<file path="src/rtl/decrement_program_counter.sv">
// decrement_program_counter: handshaked down-counting program counter that either
// wraps on borrow (one-cycle underflow pulse) or saturates to zero and halts.
module decrement_program_counter #(
    parameter int               WIDTH     = 4,
    parameter int               STEP      = 5,
    parameter logic [WIDTH-1:0] RESET_VAL = '1
) (
    input  logic             clk,
    input  logic             reset,
    input  logic             load,
    input  logic [WIDTH-1:0] load_val,
    input  logic             en,
    input  logic             saturate,
    input  logic             pc_ready,
    output logic [WIDTH-1:0] pc_out,
    output logic             pc_valid,
    output logic             underflow
);
    typedef enum logic [1:0] {IDLE, ISSUE, HALT} state_t;
    localparam logic [WIDTH-1:0] STEP_W = WIDTH'(STEP);
    state_t           state_q;
    logic [WIDTH-1:0] pc_q, diff;
    logic             valid_q, uf_q, borrow, accept;
    assign {borrow, diff} = {1'b0, pc_q} - {1'b0, STEP_W};
    assign accept = valid_q & pc_ready;
    always_ff @(posedge clk) begin
        if (reset) begin
            state_q <= IDLE;
            pc_q    <= RESET_VAL;
            valid_q <= 1'b0;
            uf_q    <= 1'b0;
        end else begin
            case (state_q)
                IDLE: begin
                    uf_q <= 1'b0;
                    if (load || en) begin
                        state_q <= ISSUE;
                        valid_q <= 1'b1;
                        if (load) pc_q <= load_val;
                    end
                end
                ISSUE: begin
                    uf_q <= 1'b0;
                    // load wins; a coincident accept just retires the old value
                    if (load) pc_q <= load_val;
                    else if (accept) begin
                        if (borrow && saturate) begin
                            pc_q    <= '0;
                            uf_q    <= 1'b1;
                            valid_q <= 1'b0;
                            state_q <= HALT;
                        end else begin
                            pc_q    <= diff;
                            uf_q    <= borrow;
                            valid_q <= en;
                            state_q <= en ? ISSUE : IDLE;
                        end
                    end
                end
                HALT: begin
                    if (load) begin
                        pc_q    <= load_val;
                        uf_q    <= 1'b0;
                        valid_q <= 1'b1;
                        state_q <= ISSUE;
                    end
                end
                default: begin
                    state_q <= IDLE;
                    valid_q <= 1'b0;
                end
            endcase
        end
    end
    assign pc_out    = pc_q;
    assign pc_valid  = valid_q;
    assign underflow = uf_q;
endmodule

</file>
<file path="config.mk">
export PLATFORM = ihp-sg13g2
export DESIGN_NAME = decrement_program_counter
export DESIGN_NICKNAME = d
export VERILOG_FILES = /design/src/rtl/decrement_program_counter.sv
export SDC_FILE = /design/constraint.sdc
export NUM_CORES = 1
export LEC_CHECK = 0
export ABC_AREA = 0
export BUFFER_PORTS_ARGS = -buffer_cell sg13g2_buf_2
export CORE_AREA = 20 20 83 86
export CTS_BUF_LIST = sg13g2_buf_4 sg13g2_buf_8
export CTS_CLUSTER_DIAMETER = 50
export DETAILED_ROUTE_END_ITERATION = 7
export DIE_AREA = 0 0 103 106
export GPL_TIMING_DRIVEN = 0
export PLACE_DENSITY = 0.45
export SLEW_MARGIN = 20
export SYNTH_ARGS = -nofsm -noshare
export SYNTH_HDL_FRONTEND = slang
export SYNTH_SLANG_ARGS = --single-unit
</file>
<file path="constraint.sdc">
create_clock -name clk -period 0.9 [get_ports clk]
set_input_delay 0.18 -clock clk [delete_from_list [all_inputs] [get_ports clk]]
set_output_delay 0.18 -clock clk [all_outputs]
set_load 0.1 [all_outputs]
</file>
<file path="ihp-sg13g2_excerpts/config.mk">
# Excerpt of ihp-sg13g2/config.mk
# A value set with ?= is a default, which the design's own settings replace.
export DONT_USE_CELLS += \
sg13g2_lgcp_1 \
sg13g2_sighold \
sg13g2_slgcp_1 \
sg13g2_dfrbp_2
export CORE_MARGIN ?= 17.5
export PLACE_DENSITY ?= 0.65
export MIN_ROUTING_LAYER    ?= Metal2
export MAX_ROUTING_LAYER    ?= Metal5
</file>
<file path="ihp-sg13g2_excerpts/tech.lef">
# Excerpt of ihp-sg13g2/lef/sg13g2_tech.lef
LAYER Metal1
  TYPE ROUTING ;
  DIRECTION HORIZONTAL ;
  PITCH 0.42 ;
  WIDTH 0.16 ;
END Metal1
LAYER Metal2
  TYPE ROUTING ;
  DIRECTION VERTICAL ;
  PITCH 0.48 ;
  WIDTH 0.20 ;
END Metal2
LAYER Metal3
  TYPE ROUTING ;
  DIRECTION HORIZONTAL ;
  PITCH 0.42 ;
  WIDTH 0.20 ;
END Metal3
LAYER Metal4
  TYPE ROUTING ;
  DIRECTION VERTICAL ;
  PITCH 0.48 ;
  WIDTH 0.20 ;
END Metal4
LAYER Metal5
  TYPE ROUTING ;
  DIRECTION HORIZONTAL ;
  PITCH 0.42 ;
  WIDTH 0.20 ;
END Metal5
# Excerpt of ihp-sg13g2/lef/sg13g2_stdcell.lef
SITE CoreSite
  CLASS CORE ;
  SIZE 0.48 BY 3.78 ;
END CoreSite
</file>
<file path="ihp-sg13g2_excerpts/setRC.tcl">
# Excerpt of ihp-sg13g2/setRC.tcl
# Resistance in kohm and capacitance in pF, per um of wire. Final timing uses extracted values instead.
set_layer_rc -layer Metal2 -resistance 2.53519E-03 -capacitance 1.69121E-04
set_layer_rc -layer Metal3 -resistance 1.54329E-03 -capacitance 1.82832E-04
set_layer_rc -layer Metal4 -resistance 6.31424E-04 -capacitance 1.66454E-04
set_layer_rc -layer Metal5 -resistance 6.84051E-04 -capacitance 8.57431E-05
set_wire_rc -signal -resistance 2.07259E-03 -capacitance 1.73072E-04
set_wire_rc -clock -resistance 2.48603E-03 -capacitance 1.44812E-04
</file>
<file path="ihp-sg13g2_excerpts/cells.lib">
/* Excerpt of the cell library that the flow read, with its values unchanged. Cells: for some kinds
   of gate, the type with the most instances after synthesis (run 1). Some cells of the worst setup
   path after synthesis (run 1) are included. Delay tables are given for some arcs of that path, cut
   to the rows and columns near its slews and loads. Of an arc's conditions, only those that set its
   delay on the path are kept. Everything else is left out. */
/* ihp-sg13g2/lib/sg13g2_stdcell_typ_1p20V_25C.lib */
library (sg13g2_stdcell_typ_1p20V_25C) {
  delay_model : table_lookup;
  capacitive_load_unit (1,pf);
  leakage_power_unit : "1pW";
  time_unit : "1ns";
  voltage_unit : "1V";
  nom_temperature : 25;
  nom_voltage : 1.2;
  operating_conditions (sg13g2_stdcell_typ_1p20V_25C) {
    process : 1;
    temperature : 25;
    voltage : 1.2;
  }
  lu_table_template (TIMING_DELAY_7x7ds1) {
    variable_1 : input_net_transition;
    variable_2 : total_output_net_capacitance;
  }
  cell (sg13g2_a21oi_1) {
    area : 9.072;
    cell_leakage_power : 114.477;
    pin (Y) {
      direction : "output";
      function : "!((A1*A2)+B1)";
      max_capacitance : 0.3;
      timing () {
        related_pin : "A2";
        timing_sense : negative_unate;
        timing_type : combinational;
        cell_rise (TIMING_DELAY_7x7ds1) {
          index_1 ("0.0186, 0.0966, 0.174");
          index_2 ("0.001, 0.0234, 0.039");
          values ( \
            "0.0549455, 0.186451, 0.276798", \
            "0.0831245, 0.219637, 0.310125", \
            "0.100136, 0.247476, 0.338835" \
          );
        }
      }
    }
    pin (A1) {
      direction : "input";
      capacitance : 0.00301392;
    }
    pin (A2) {
      direction : "input";
      capacitance : 0.00304949;
    }
    pin (B1) {
      direction : "input";
      capacitance : 0.00287829;
    }
  }
  cell (sg13g2_dfrbpq_1) {
    area : 48.9888;
    cell_leakage_power : 510.516;
    pin (Q) {
      direction : "output";
      function : "IQ";
      max_capacitance : 0.3;
      timing () {
        related_pin : "CLK";
        timing_sense : non_unate;
        timing_type : rising_edge;
        cell_rise (TIMING_DELAY_7x7ds1) {
          index_1 ("0.0186, 0.0966");
          index_2 ("0.108, 0.18, 0.3");
          values ( \
            "0.456284, 0.655461, 0.98727", \
            "0.494267, 0.693571, 1.02603" \
          );
        }
      }
    }
    pin (CLK) {
      direction : "input";
      capacitance : 0.00276968;
    }
    pin (D) {
      direction : "input";
      capacitance : 0.00141962;
    }
    pin (RESET_B) {
      direction : "input";
      capacitance : 0.00508666;
    }
    ff (IQ,IQN) {
      clear : "RESET_B'";
      clocked_on : "CLK";
      next_state : "D";
    }
  }
  cell (sg13g2_inv_4) {
    area : 10.8864;
    pin (Y) {
      direction : "output";
      function : "!(A)";
      max_capacitance : 1.2;
      timing () {
        related_pin : "A";
        timing_sense : negative_unate;
        timing_type : combinational;
        cell_fall (TIMING_DELAY_7x7ds1) {
          index_1 ("0.174, 0.3294, 0.6408");
          index_2 ("0.001, 0.0936");
          values ( \
            "0.0399339, 0.151627", \
            "0.0498548, 0.202455", \
            "0.0632911, 0.277363" \
          );
        }
      }
    }
    pin (A) {
      direction : "input";
      capacitance : 0.0112211;
    }
  }
  cell (sg13g2_mux2_1) {
    area : 18.144;
    pin (X) {
      direction : "output";
      function : "(!S*A0)+(S*A1)";
      max_capacitance : 0.3;
      timing () {
        related_pin : "S";
        timing_sense : negative_unate;
        timing_type : combinational;
        when : "(A0 * !A1)";
        cell_fall (TIMING_DELAY_7x7ds1) {
          index_1 ("0.174, 0.3294");
          index_2 ("0.001, 0.0234, 0.039");
          values ( \
            "0.193266, 0.259153, 0.295551", \
            "0.223782, 0.289763, 0.326061" \
          );
        }
      }
    }
    pin (A0) {
      direction : "input";
      capacitance : 0.00278055;
    }
    pin (A1) {
      direction : "input";
      capacitance : 0.00288461;
    }
    pin (S) {
      direction : "input";
      capacitance : 0.00505031;
    }
  }
  cell (sg13g2_nand2_1) {
    area : 7.2576;
    pin (Y) {
      direction : "output";
      function : "!(A*B)";
      max_capacitance : 0.3;
      timing () {
        related_pin : "A";
        timing_sense : negative_unate;
        timing_type : combinational;
        cell_fall (TIMING_DELAY_7x7ds1) {
          index_1 ("0.0186, 0.0966");
          index_2 ("0.001, 0.0234");
          values ( \
            "0.0301493, 0.124142", \
            "0.0529312, 0.165599" \
          );
        }
      }
    }
    pin (A) {
      direction : "input";
      capacitance : 0.00288593;
    }
    pin (B) {
      direction : "input";
      capacitance : 0.00297812;
    }
  }
  cell (sg13g2_nor3_2) {
    area : 16.3296;
    pin (Y) {
      direction : "output";
      function : "!(A+B+C)";
      max_capacitance : 0.6;
      timing () {
        related_pin : "B";
        timing_sense : negative_unate;
        timing_type : combinational;
        cell_rise (TIMING_DELAY_7x7ds1) {
          index_1 ("0.0186, 0.0966, 0.174");
          index_2 ("0.001, 0.0468");
          values ( \
            "0.0646975, 0.269395", \
            "0.0892436, 0.298488", \
            "0.103805, 0.324675" \
          );
        }
      }
    }
    pin (A) {
      direction : "input";
      capacitance : 0.00575969;
    }
    pin (B) {
      direction : "input";
      capacitance : 0.0057518;
    }
    pin (C) {
      direction : "input";
      capacitance : 0.00557185;
    }
  }
  cell (sg13g2_o21ai_1) {
    area : 9.072;
    cell_leakage_power : 126.64;
    pin (Y) {
      direction : "output";
      function : "!((A1+A2)*B1)";
      max_capacitance : 0.3;
    }
    pin (A1) {
      direction : "input";
      capacitance : 0.00337155;
    }
    pin (A2) {
      direction : "input";
      capacitance : 0.0033406;
    }
    pin (B1) {
      direction : "input";
      capacitance : 0.00320963;
    }
  }
}
</file>
* Yosys cells after proc, flatten, opt, wreduce, memory -nomap -nowiden
Index checks and enable logic that the tools add are counted.
** Word-level totals
- Register bits :: 8
- Input port bits :: 10
- Output and inout bits :: 6
- Word-level logic and storage cells :: 44
** Operators by class
- Add/subtract/negate cells :: 1
- Equal/unequal tests :: 7
- Mux-type cells :: 24
- Bitwise gates (word level) :: 1
- Reduce and logical (&&, ||, !) cells :: 7
** Operators by type and width (number)
- $mux 4 :: 5
- $pmux 4 s3 :: 1
- $mux 1 :: 10
- $mux 2 :: 5
- $ne 2x2->1 const B :: 4
- $pmux 1 s3 :: 2
- $pmux 2 s3 :: 1
- $sub 4x3->5 const B :: 1
- $reduce_and 4->1 :: 1
- $ne 3x3->1 const B :: 1
- $reduce_and 3->1 :: 1
- $reduce_bool 3->1 :: 1
- $eq 2x1->1 const B :: 1
- $eq 2x2->1 const B :: 1
- $logic_not 2->1 :: 1
- $reduce_and 2->1 :: 1
- $and 1x1->1 :: 1
- $logic_and 1x1->1 :: 1
- $logic_or 1x1->1 :: 1

* Longest topological paths before layout
Gate-level depths: netlist (run 1).
- Depth in word-level cells :: 6
- Depth in mapped cells :: 5
- Mapped depth without buffers :: 5

* Least setup slack after synthesis (run 1)
OpenSTA, ideal clock, no wires.
- Kind :: reg-to-reg
- Start point :: register state_q[0]
- End point :: register pc_q[1], in the netlist pc_out[1]
- Library setup time :: 0.121 ns
- Arrival :: 1.102 ns
- Data required time :: 0.779 ns
- Slack :: -0.323 ns
- Cell stages (with the launch flop) :: 6
- Buffers on the path :: 0
- Clock period less this slack :: 1.223 ns
- Cell sequence :: dfrbpq_1 > inv_4 > nor3_2 > mux2_1 > a21oi_1 > nand2_1
** Between the ends
- Longest elaborated chain between the ends :: 3
- Elaborated cells between the ends (all ways) :: 8
- Those cells by class :: eq/ne: 4; mux: 1; reduce/logical: 3
** RTL lines
- start: declaration :: line 21 : state_t state_q;
- start signal: assignment :: line 56 : state_q <= en ? ISSUE : IDLE;
- $eq 2x1->1 (tied with other cells) :: line 33 : case (state_q)
- $ne 3x3->1 (no source line) (tied with other cells)
- $reduce_and 3->1 (no source line)
- end signal: assignment :: line 39 : if (load) pc_q <= load_val;
- end signal: assignment :: line 45 : if (load) pc_q <= load_val;
- end signal: assignment :: line 53 : pc_q <= diff;
- end: declaration :: line 22 : logic [WIDTH-1:0] pc_q, diff;
Parallel ways exist; a longest one is shown, timed or not.
A chain may end at the register's enable or synchronous reset.

* Final worst setup path (run 1)
- Start point :: register state_q[1]
- End point :: register pc_q[1], in the netlist pc_out[1]
Same word-level chain as after synthesis.

* The excerpt's cells in the synthesized netlist (run 1)
** Instances and area
- a21oi_1 :: number 10, area 90.7 µm²
- dfrbpq_1 :: number 7, area 342.9 µm²
- o21ai_1 :: number 6, area 54.4 µm²
- nand2_1 :: number 4, area 29.0 µm²
- mux2_1 :: number 1, area 18.1 µm²
- nor3_2 :: number 1, area 16.3 µm²
- inv_4 :: number 1, area 10.9 µm²
- other types (16) :: number 29, area 315.7 µm²
- total :: number 59, area 878.2 µm²

* Slew, load and delay along the worst setup path after synthesis (run 1)
OpenSTA, ideal clock, no wires.
** Launch
- Kind :: reg-to-reg
- Launch clock arrival :: 0.0000 ns
** Arcs
- dfrbpq_1 :: arc CLK->Q, edges rise->rise, slew at the input 0.0000 ns, fanout 8, load capacitance 0.1299 pF, arc delay 0.5078 ns, arrival at the output 0.5078 ns
- inv_4 :: arc A->Y, edges rise->fall, slew at the input 0.5304 ns, fanout 3, load capacitance 0.0116 pF, arc delay 0.0805 ns, arrival at the output 0.5884 ns
- nor3_2 :: arc B->Y, edges fall->rise, slew at the input 0.0730 ns, fanout 8, load capacitance 0.0258 pF, arc delay 0.1943 ns, arrival at the output 0.7827 ns
- mux2_1 :: arc S->X, edges rise->fall, slew at the input 0.1967 ns, fanout 1, load capacitance 0.0030 pF, arc delay 0.2036 ns, arrival at the output 0.9863 ns
- a21oi_1 :: arc A2->Y, edges fall->rise, slew at the input 0.0353 ns, fanout 1, load capacitance 0.0029 pF, arc delay 0.0724 ns, arrival at the output 1.0587 ns
- nand2_1 :: arc A->Y, edges rise->fall, slew at the input 0.0558 ns, fanout 1, load capacitance 0.0014 pF, arc delay 0.0430 ns, arrival at the output 1.1017 ns
** End of the path
- Arrival :: 1.1017 ns
- Data required time :: 0.7792 ns
- Slack :: -0.3225 ns

==> results by group, run 1 <==
Worst setup path
  • Crit path DAT: 0.94 ns
  • CP Launch Type: flip-flop
  • Critical path class: reg -> reg
  • R2r setup slk: 0.01 ns
  • R2R Path Start: state_q[1]$_SDFFE_PP0P_
  • Worst Reg-to-Reg Cells: 7
  • Critical path startpoint: state_q[1]$_SDFFE_PP0P_
  • Crit path to: pc_out[1]$_SDFFE_PP1P_
  • Worst R2R End: pc_out[1]$_SDFFE_PP1P_
  • Crit. End Element: flip-flop
  • CP Data Required Time: 0.95 ns
  • CP max FO: 7

Global routing
  • Global route overflow: 0
  • Gr usage total: 2.67%
  • Initial antenna violation count: 0
  • Largest net degree at the start of global routing: 9
  • First-pass GRT wire length: 3.02 mm
  • Vias in the first global route: 505

Power and ir drop
  • Internal: 625 µW
  • Leakage: 160 nW
  • Sw Share: 25.8%
  • Seq pwr share: 52.9%
  • Logic pwr share: 22.4%
  • Switching power: 217 µW
  • Worst VDD drop: 0.00400 V
  • Pwr dens: 690 nW/µm²
  • Share of power burned in the clock network: 24.7%

Timing
  • Slew Limit Headroom: 91.4%
  • Final slew viol count: 0
  • Final Cycle Share: 98.9%
  • Unrepaired setup endpoints after global routing: true
  • Setup violators final: 0
  • Clock skew: 0.00460 ns
  • Worst Tran Pin Value: 0.216 ns
  • Number of max-fanout violations in the final report: 0
  • Final hold violations: 0
  • Max Freq: 1120 MHz
  • Setup TNS: 0 ns
  • Crit path time final: 0.890 ns

Floorplan
  • TAP cells: 0
  • Row Count: 16
  • Total Die Area: 10,900 µm²
  • Die Y: 106 µm
  • Die W: 103 µm
  • Core area: 3770 µm²
  • # IOs: 16
  • Starting density of the core: 23.3%

Synth
  • #FFs+latches synth: 7
  • Post-Syn Area: 878 µm²
  • Mean post-synth cell area: 14.9 µm²
  • Synth cell types: 23
  • Mapped Cells: 59
  • Synth Warn #: 1
  • Ys flop type: dfrbpq_1
  • Sequential element share of the synthesized area: 39.0%

Clocking
  • Total CTS buffers: 3
  • H-tree Lvls: 1
  • Post-CTS Hold Fix Bufs: 0
  • Clock transition at path regs: 0.04 ns
  • Skew-Pair Late Insertion Delay: 0.17 ns
  • CTS tree: done
  • Root buffer cell: buf_4
  • Clock sink count: 7
  • Worst-case clock buffer depth: 2

Drt
  • Detail Route Antenna Nets: 0
  • Wire per inst: 20.2 µm
  • DR iter-0 viols: 36
  • Drt pass-1 iters: 4
  • Vias per cell: 5.05
  • DRC: 0
  • DRT Wirelength: 1.94 mm
  • Vias: 485

Place
  • PortBufs: 15
  • GP Congestion: 0.493
  • Final HPWL DP: 1.45 mm
  • Inst Count DP: 81

Run
  • # Max-Cap Violations: 0

Cells and area
  • Fraction of final layout cells sized beyond drive strength 1: 36.5%
  • Layout area overhead: 39.0%
  • Fin nets: 107
  • Post-route insts no fill: 96
  • N_diodes: 0

Worst hold path
  • Hold WC Path Type: in -> reg

Run status
  • Status: completed
-- critical path: stages, from the launching register on --
cell	delay [ns]
dfrbpq_2	0.19
buf_8	0.08
nor3_2	0.11
buf_8	0.10
buf_2	0.07
and3_1	0.12
o21ai_1	0.07
nand2_1	0.03
-- cells by family (layout without fill, tap and decap cells) --
family	Yosys count	in the layout	share of synthesized area, %
flops	7	7	39.0
mux	1	1	2.07
other cells	1	7	0.826
buf+inv	4	35	7.64
simple gates	26	26	27.7
compound gates	20	20	22.7
-- worst min-delay path by stage --
stage,slack [ns],startpoint,end,depth (start not counted)
global placement,0.31,underflow$_SDFFE_PP0P_,underflow$_SDFFE_PP0P_,2
finish,0.21,reset,underflow$_SDFFE_PP0P_,2
global route,0.22,load,state_q[1]$_SDFFE_PP0P_,2
detailed placement,0.30,underflow$_SDFFE_PP0P_,underflow$_SDFFE_PP0P_,2
CTS,0.20,reset,underflow$_SDFFE_PP0P_,2
floorplan,0.23,reset,underflow$_SDFFE_PP0P_,1
-- state kept, by name (all words and copies together) (netlist names) --
name	count
pc_out	4
underflow	1
state_q	2
-- cells in the final DEF (no fill, tap or decap), drive strengths merged, types with 3 or more instances in the layout --
master,Yosys,final
a21oi,10,10
nor3,4,4
tiehi,1,7
nand3,3,3
buf,1,31
o21ai,6,6
a21o,3,3
nand2b,6,6
nor2,4,4
dfrbpq,7,7
nand2,4,4
inv,3,4
-- per-layer routing --
layer	part of all wire, %	vias to the layer above	wire [µm]	global-route usage (%)
Metal1	-	281	-	-
Metal2	49	200	946	5.75
Metal3	51	4	987	5.00
Metal4	0.36	0	7	0
Metal5	0	-	0	0
-- per-stage QoR --
stage	setup slack [ns]	util (%)	area (µm²)	hold WS, ns	total power, mW
after floorplan	-0.114	-	938	0.233	0.572
after global placement	-0.119	28.5	1070	0.306	0.620
after detailed placement	-0.259	28.7	1080	0.298	0.619
after CTS	0.0102	30.1	1140	0.201	0.841
after global routing	-0.0315	32.4	1220	0.219	0.885
final	0.00956	32.4	1220	0.206	0.842
-- Yosys cell counts (2+ instances only) --
master / n / area [µm²]
a21o_1: 2 / 25.4
a21oi_1: 10 / 90.7
dfrbpq_1: 7 / 343
inv_1: 2 / 10.9
nand2_1: 4 / 29.0
nand2b_1: 5 / 45.4
nand3_1: 3 / 27.2
nor2_1: 4 / 29.0
nor3_1: 3 / 27.2
o21ai_1: 6 / 54.4
-- what timing repair did --
action / CTS / global route
setup buffers: 2 / 10
gates resized for setup: 4 / 3
pin swaps: 2 / 6
setup endpoints to repair: 6 / 5
-- cell type report --
class | instances | area, µm²
fill | 277 | 2550
multi-input combinational | 47 | 479
sequential | 7 | 354
timing repair buffer | 28 | 267
tie | 7 | 50.8
clock buffer | 3 | 43.5
inverter | 3 | 21.8
clock inverter | 1 | 5.44
-- power by group through the flow --
| stage | Clock (mW) | Combinational (mW) | Sequential [mW] |
|---|---|---|---|
| global placement | 0 | 0.167 | 0.453 |
| detailed placement | 0 | 0.167 | 0.452 |
| floorplan | 0 | 0.0597 | 0.512 |
| finish | 0.208 | 0.189 | 0.445 |
| CTS | 0.216 | 0.176 | 0.448 |
| global route | 0.234 | 0.204 | 0.447 |
No activity file was read; power rests on OpenSTA's default activity.
==> run 2: changes to the inputs <==
--- a/config.mk
+++ b/config.mk
@@ -8,7 +8,7 @@
 export ABC_AREA = 0
 export BUFFER_PORTS_ARGS = -buffer_cell sg13g2_buf_2
 export CORE_AREA = 20 20 83 86
-export CTS_BUF_LIST = sg13g2_buf_4 sg13g2_buf_8
+export CTS_BUF_LIST = sg13g2_buf_16
 export CTS_CLUSTER_DIAMETER = 50
 export DETAILED_ROUTE_END_ITERATION = 7
 export DIE_AREA = 0 0 103 106
==> run 2 against run 1 <==
Sequential share of layout area decreased by 2.0 points. First-iteration DRC count up 39%. Critical path type unchanged. Clock power rose to 2.9 times the previous value. Global-route usage about the same.
==> results by group, run 2 (synthesized netlist as in run 1, its figures left out) <==
Floorplan
  • TAP cells: 0 (unchanged)
  • Starting density of the core: 23.3% (unchanged)
  • # IOs: 16 (unchanged)
  • Total Die Area: 10,900 µm² (unchanged)
  • Die W: 103 µm (unchanged)
  • Die Y: 106 µm (unchanged)
  • Core area: 3770 µm² (unchanged)
  • Row Count: 16 (unchanged)

Power and ir drop
  • Seq pwr share: 35.9% (-17 points)
  • Share of power burned in the clock network: 48.9% (+24 points)
  • Design Power: 1.25 mW (+49%)
  • Worst VDD drop: 0.0120 V (+200%)
  • Logic pwr share: 15.2% (-7.2 points)
  • Internal: 991 µW (+59%)
  • Leakage: 160 nW (-0.22%)
  • Pwr dens: 953 nW/µm² (+38%)
  • Sw Share: 20.8% (-4.9 points)
  • Switching power: 261 µW (+20%)

Clocking
  • Root buffer cell: buf_16
  • Total CTS buffers: 3 (unchanged)
  • Post-CTS Hold Fix Bufs: 0 (unchanged)
  • Clock transition at path regs: 0.02 ns (-0.02 ns)
  • Skew-Pair Late Insertion Delay: 0.12 ns (-0.05 ns)
  • Worst-case clock buffer depth: 2 (unchanged)
  • CTS tree: done
  • Clock sink count: 7 (unchanged)
  • H-tree Lvls: 1 (unchanged)

Timing
  • Crit path time final: 0.896 ns (+0.00509 ns)
  • Final WS setup: 0.00447 ns (-0.00509 ns)
  • Final slew viol count: 0 (unchanged)
  • Max Freq: 1120 MHz (-0.57%)
  • Worst Tran Pin Value: 0.216 ns (-0.000000238 ns)
  • Final Cycle Share: 99.5% (+0.57 points)
  • WHS: 0.251 ns (+0.0452 ns)
  • Unrepaired setup endpoints after global routing: true
  • Slew Limit Headroom: 91.4% (unchanged)
  • Setup violators final: 0 (unchanged)
  • Clock skew: 0.00127 ns (-0.00333 ns)
  • Number of max-fanout violations in the final report: 0 (unchanged)
  • Setup TNS: 0 ns (unchanged)
  • Final hold violations: 0 (unchanged)

Worst setup path
  • Worst path slowest cell: dfrbpq_2
  • CP Cell Sequence: buf_8, nor3_2, buf_8, buf_2, and3_1, o21ai_1, nand2_1
  • Crit. End Element: flip-flop
  • Buf/Inv on CP: 3 (unchanged)
  • CP Data Required Time: 0.90 ns (-0.05 ns)
  • Critical path class: reg -> reg
  • CP top delay family: buffers and inverters
  • Most frequent cell on the critical path: buf_8
  • Crit path DAT: 0.90 ns (-0.04 ns)
  • Slowest stage delay, CP: 0.18 ns (about the same)
  • CP Launch Type: flip-flop
  • CP max FO: 7 (unchanged)

Drt
  • Detail Route Antenna Nets: 0 (unchanged)
  • Metal2 wire length: 955 µm (+0.95%)
  • Metal4 Wirelength: 18 µm (+160%)
  • Wire per inst: 20.7 µm (+2.4%)
  • DRC: 0 (unchanged)
  • DRT Wirelength: 1.95 mm (+0.26%)
  • DR iter-0 viols: 50 (+39%)
  • WL Metal3: 971 µm (-1.6%)
  • Vias: 480 (-1.0%)
  • Vias per cell: 5.11 (+1.1%)
  • Drt pass-1 iters: 4 (unchanged)

Cells and area
  • Fillers: 261 (-5.8%)
  • Post-route insts no fill: 94 (-2.1%)
  • N_diodes: 0 (unchanged)
  • Footprint of the multi-input gates: 477 µm² (-0.38%)
  • Most frequent cells in the layout: 17 x buf_2, 9 x a21oi_1, 7 x tiehi
  • Max FFs per register: 4 (unchanged)
  • Most common cell after layout, fill and taps aside: buf_2
  • Cell area after layout: 1310 µm² (+7.6%)
  • Fraction of final layout cells sized beyond drive strength 1: 38.3% (+1.8 points)
  • Total area of sequential cells: 354 µm² (unchanged)
  • Final core utilization: 34.8% (+2.5 points)
  • Layout area overhead: 49.6%
  • Fin nets: 105 (-1.9%)

Place
  • Pre-CTS setup slack: -0.259 ns (unchanged)
  • GP Congestion: 0.493 (unchanged)
  • Final HPWL DP: 1.45 mm (unchanged)
  • Placed instance area: 1080 µm² (unchanged)
  • Inst Count DP: 81 (unchanged)
  • PortBufs: 15 (unchanged)

Run
  • # Max-Cap Violations: 0 (unchanged)

Global routing
  • Gr usage total: 2.65% (-0.019 points)
  • Global route overflow: 0 (unchanged)
  • Largest net degree at the start of global routing: 9 (unchanged)
  • First-pass GRT wire length: 3.02 mm (unchanged)
  • Initial antenna violation count: 0 (unchanged)
  • Vias in the first global route: 512 (+1.4%)

Run status
  • Status: completed

Worst hold path
  • Hold WC Path Type: in -> reg
run 2: what timing repair did:
action                     in CTS  in global routing
setup buffers                   3                  7
hold endpoints to repair        0                  0
pin swaps                       2                  6
resized for setup               4                  3
setup endpoints to repair       6                  6
run 2: path summary, 6_finish.rpt:
check	startpoint	end	slack (ns)	cells past startpoint
setup / recovery	state_q[1]$_SDFFE_PP0P_	pc_out[1]$_SDFFE_PP1P_	0.004	7
hold reg to reg	underflow$_SDFFE_PP0P_	underflow$_SDFFE_PP0P_	0.30	2
hold / removal	reset	underflow$_SDFFE_PP0P_	0.25	2
setup reg to reg	state_q[1]$_SDFFE_PP0P_	pc_out[1]$_SDFFE_PP1P_	0.004	7
run 2: area by class of cell:
class	count	area share, %
Clock buffer	3	10.4
Clock inverter	1	0.414
Inverter	3	1.66
Multi-Input combinational cell	47	36.3
Sequential cell	7	26.9
Tie cell	7	3.87
Timing Repair Buffer	26	20.4
run 2: power by group through the flow:
stage / logic, mW / registers [mW] / clock network [mW]
global route: 0.205 / 0.452 / 0.640
CTS: 0.182 / 0.450 / 0.622
global placement: 0.167 / 0.453 / 0
detailed placement: 0.167 / 0.452 / 0
finish: 0.190 / 0.450 / 0.613
floorplan: 0.0597 / 0.512 / 0
run 2: layer usage:
metal | track usage [%] | share of wire, % | vias up
Metal3 | 4.97 | 50 | 9
Metal4 | 0 | 0.93 | 0
Metal2 | 5.70 | 49 | 193
Metal1 | - | - | 278
Metal5 | 0 | 0 | -
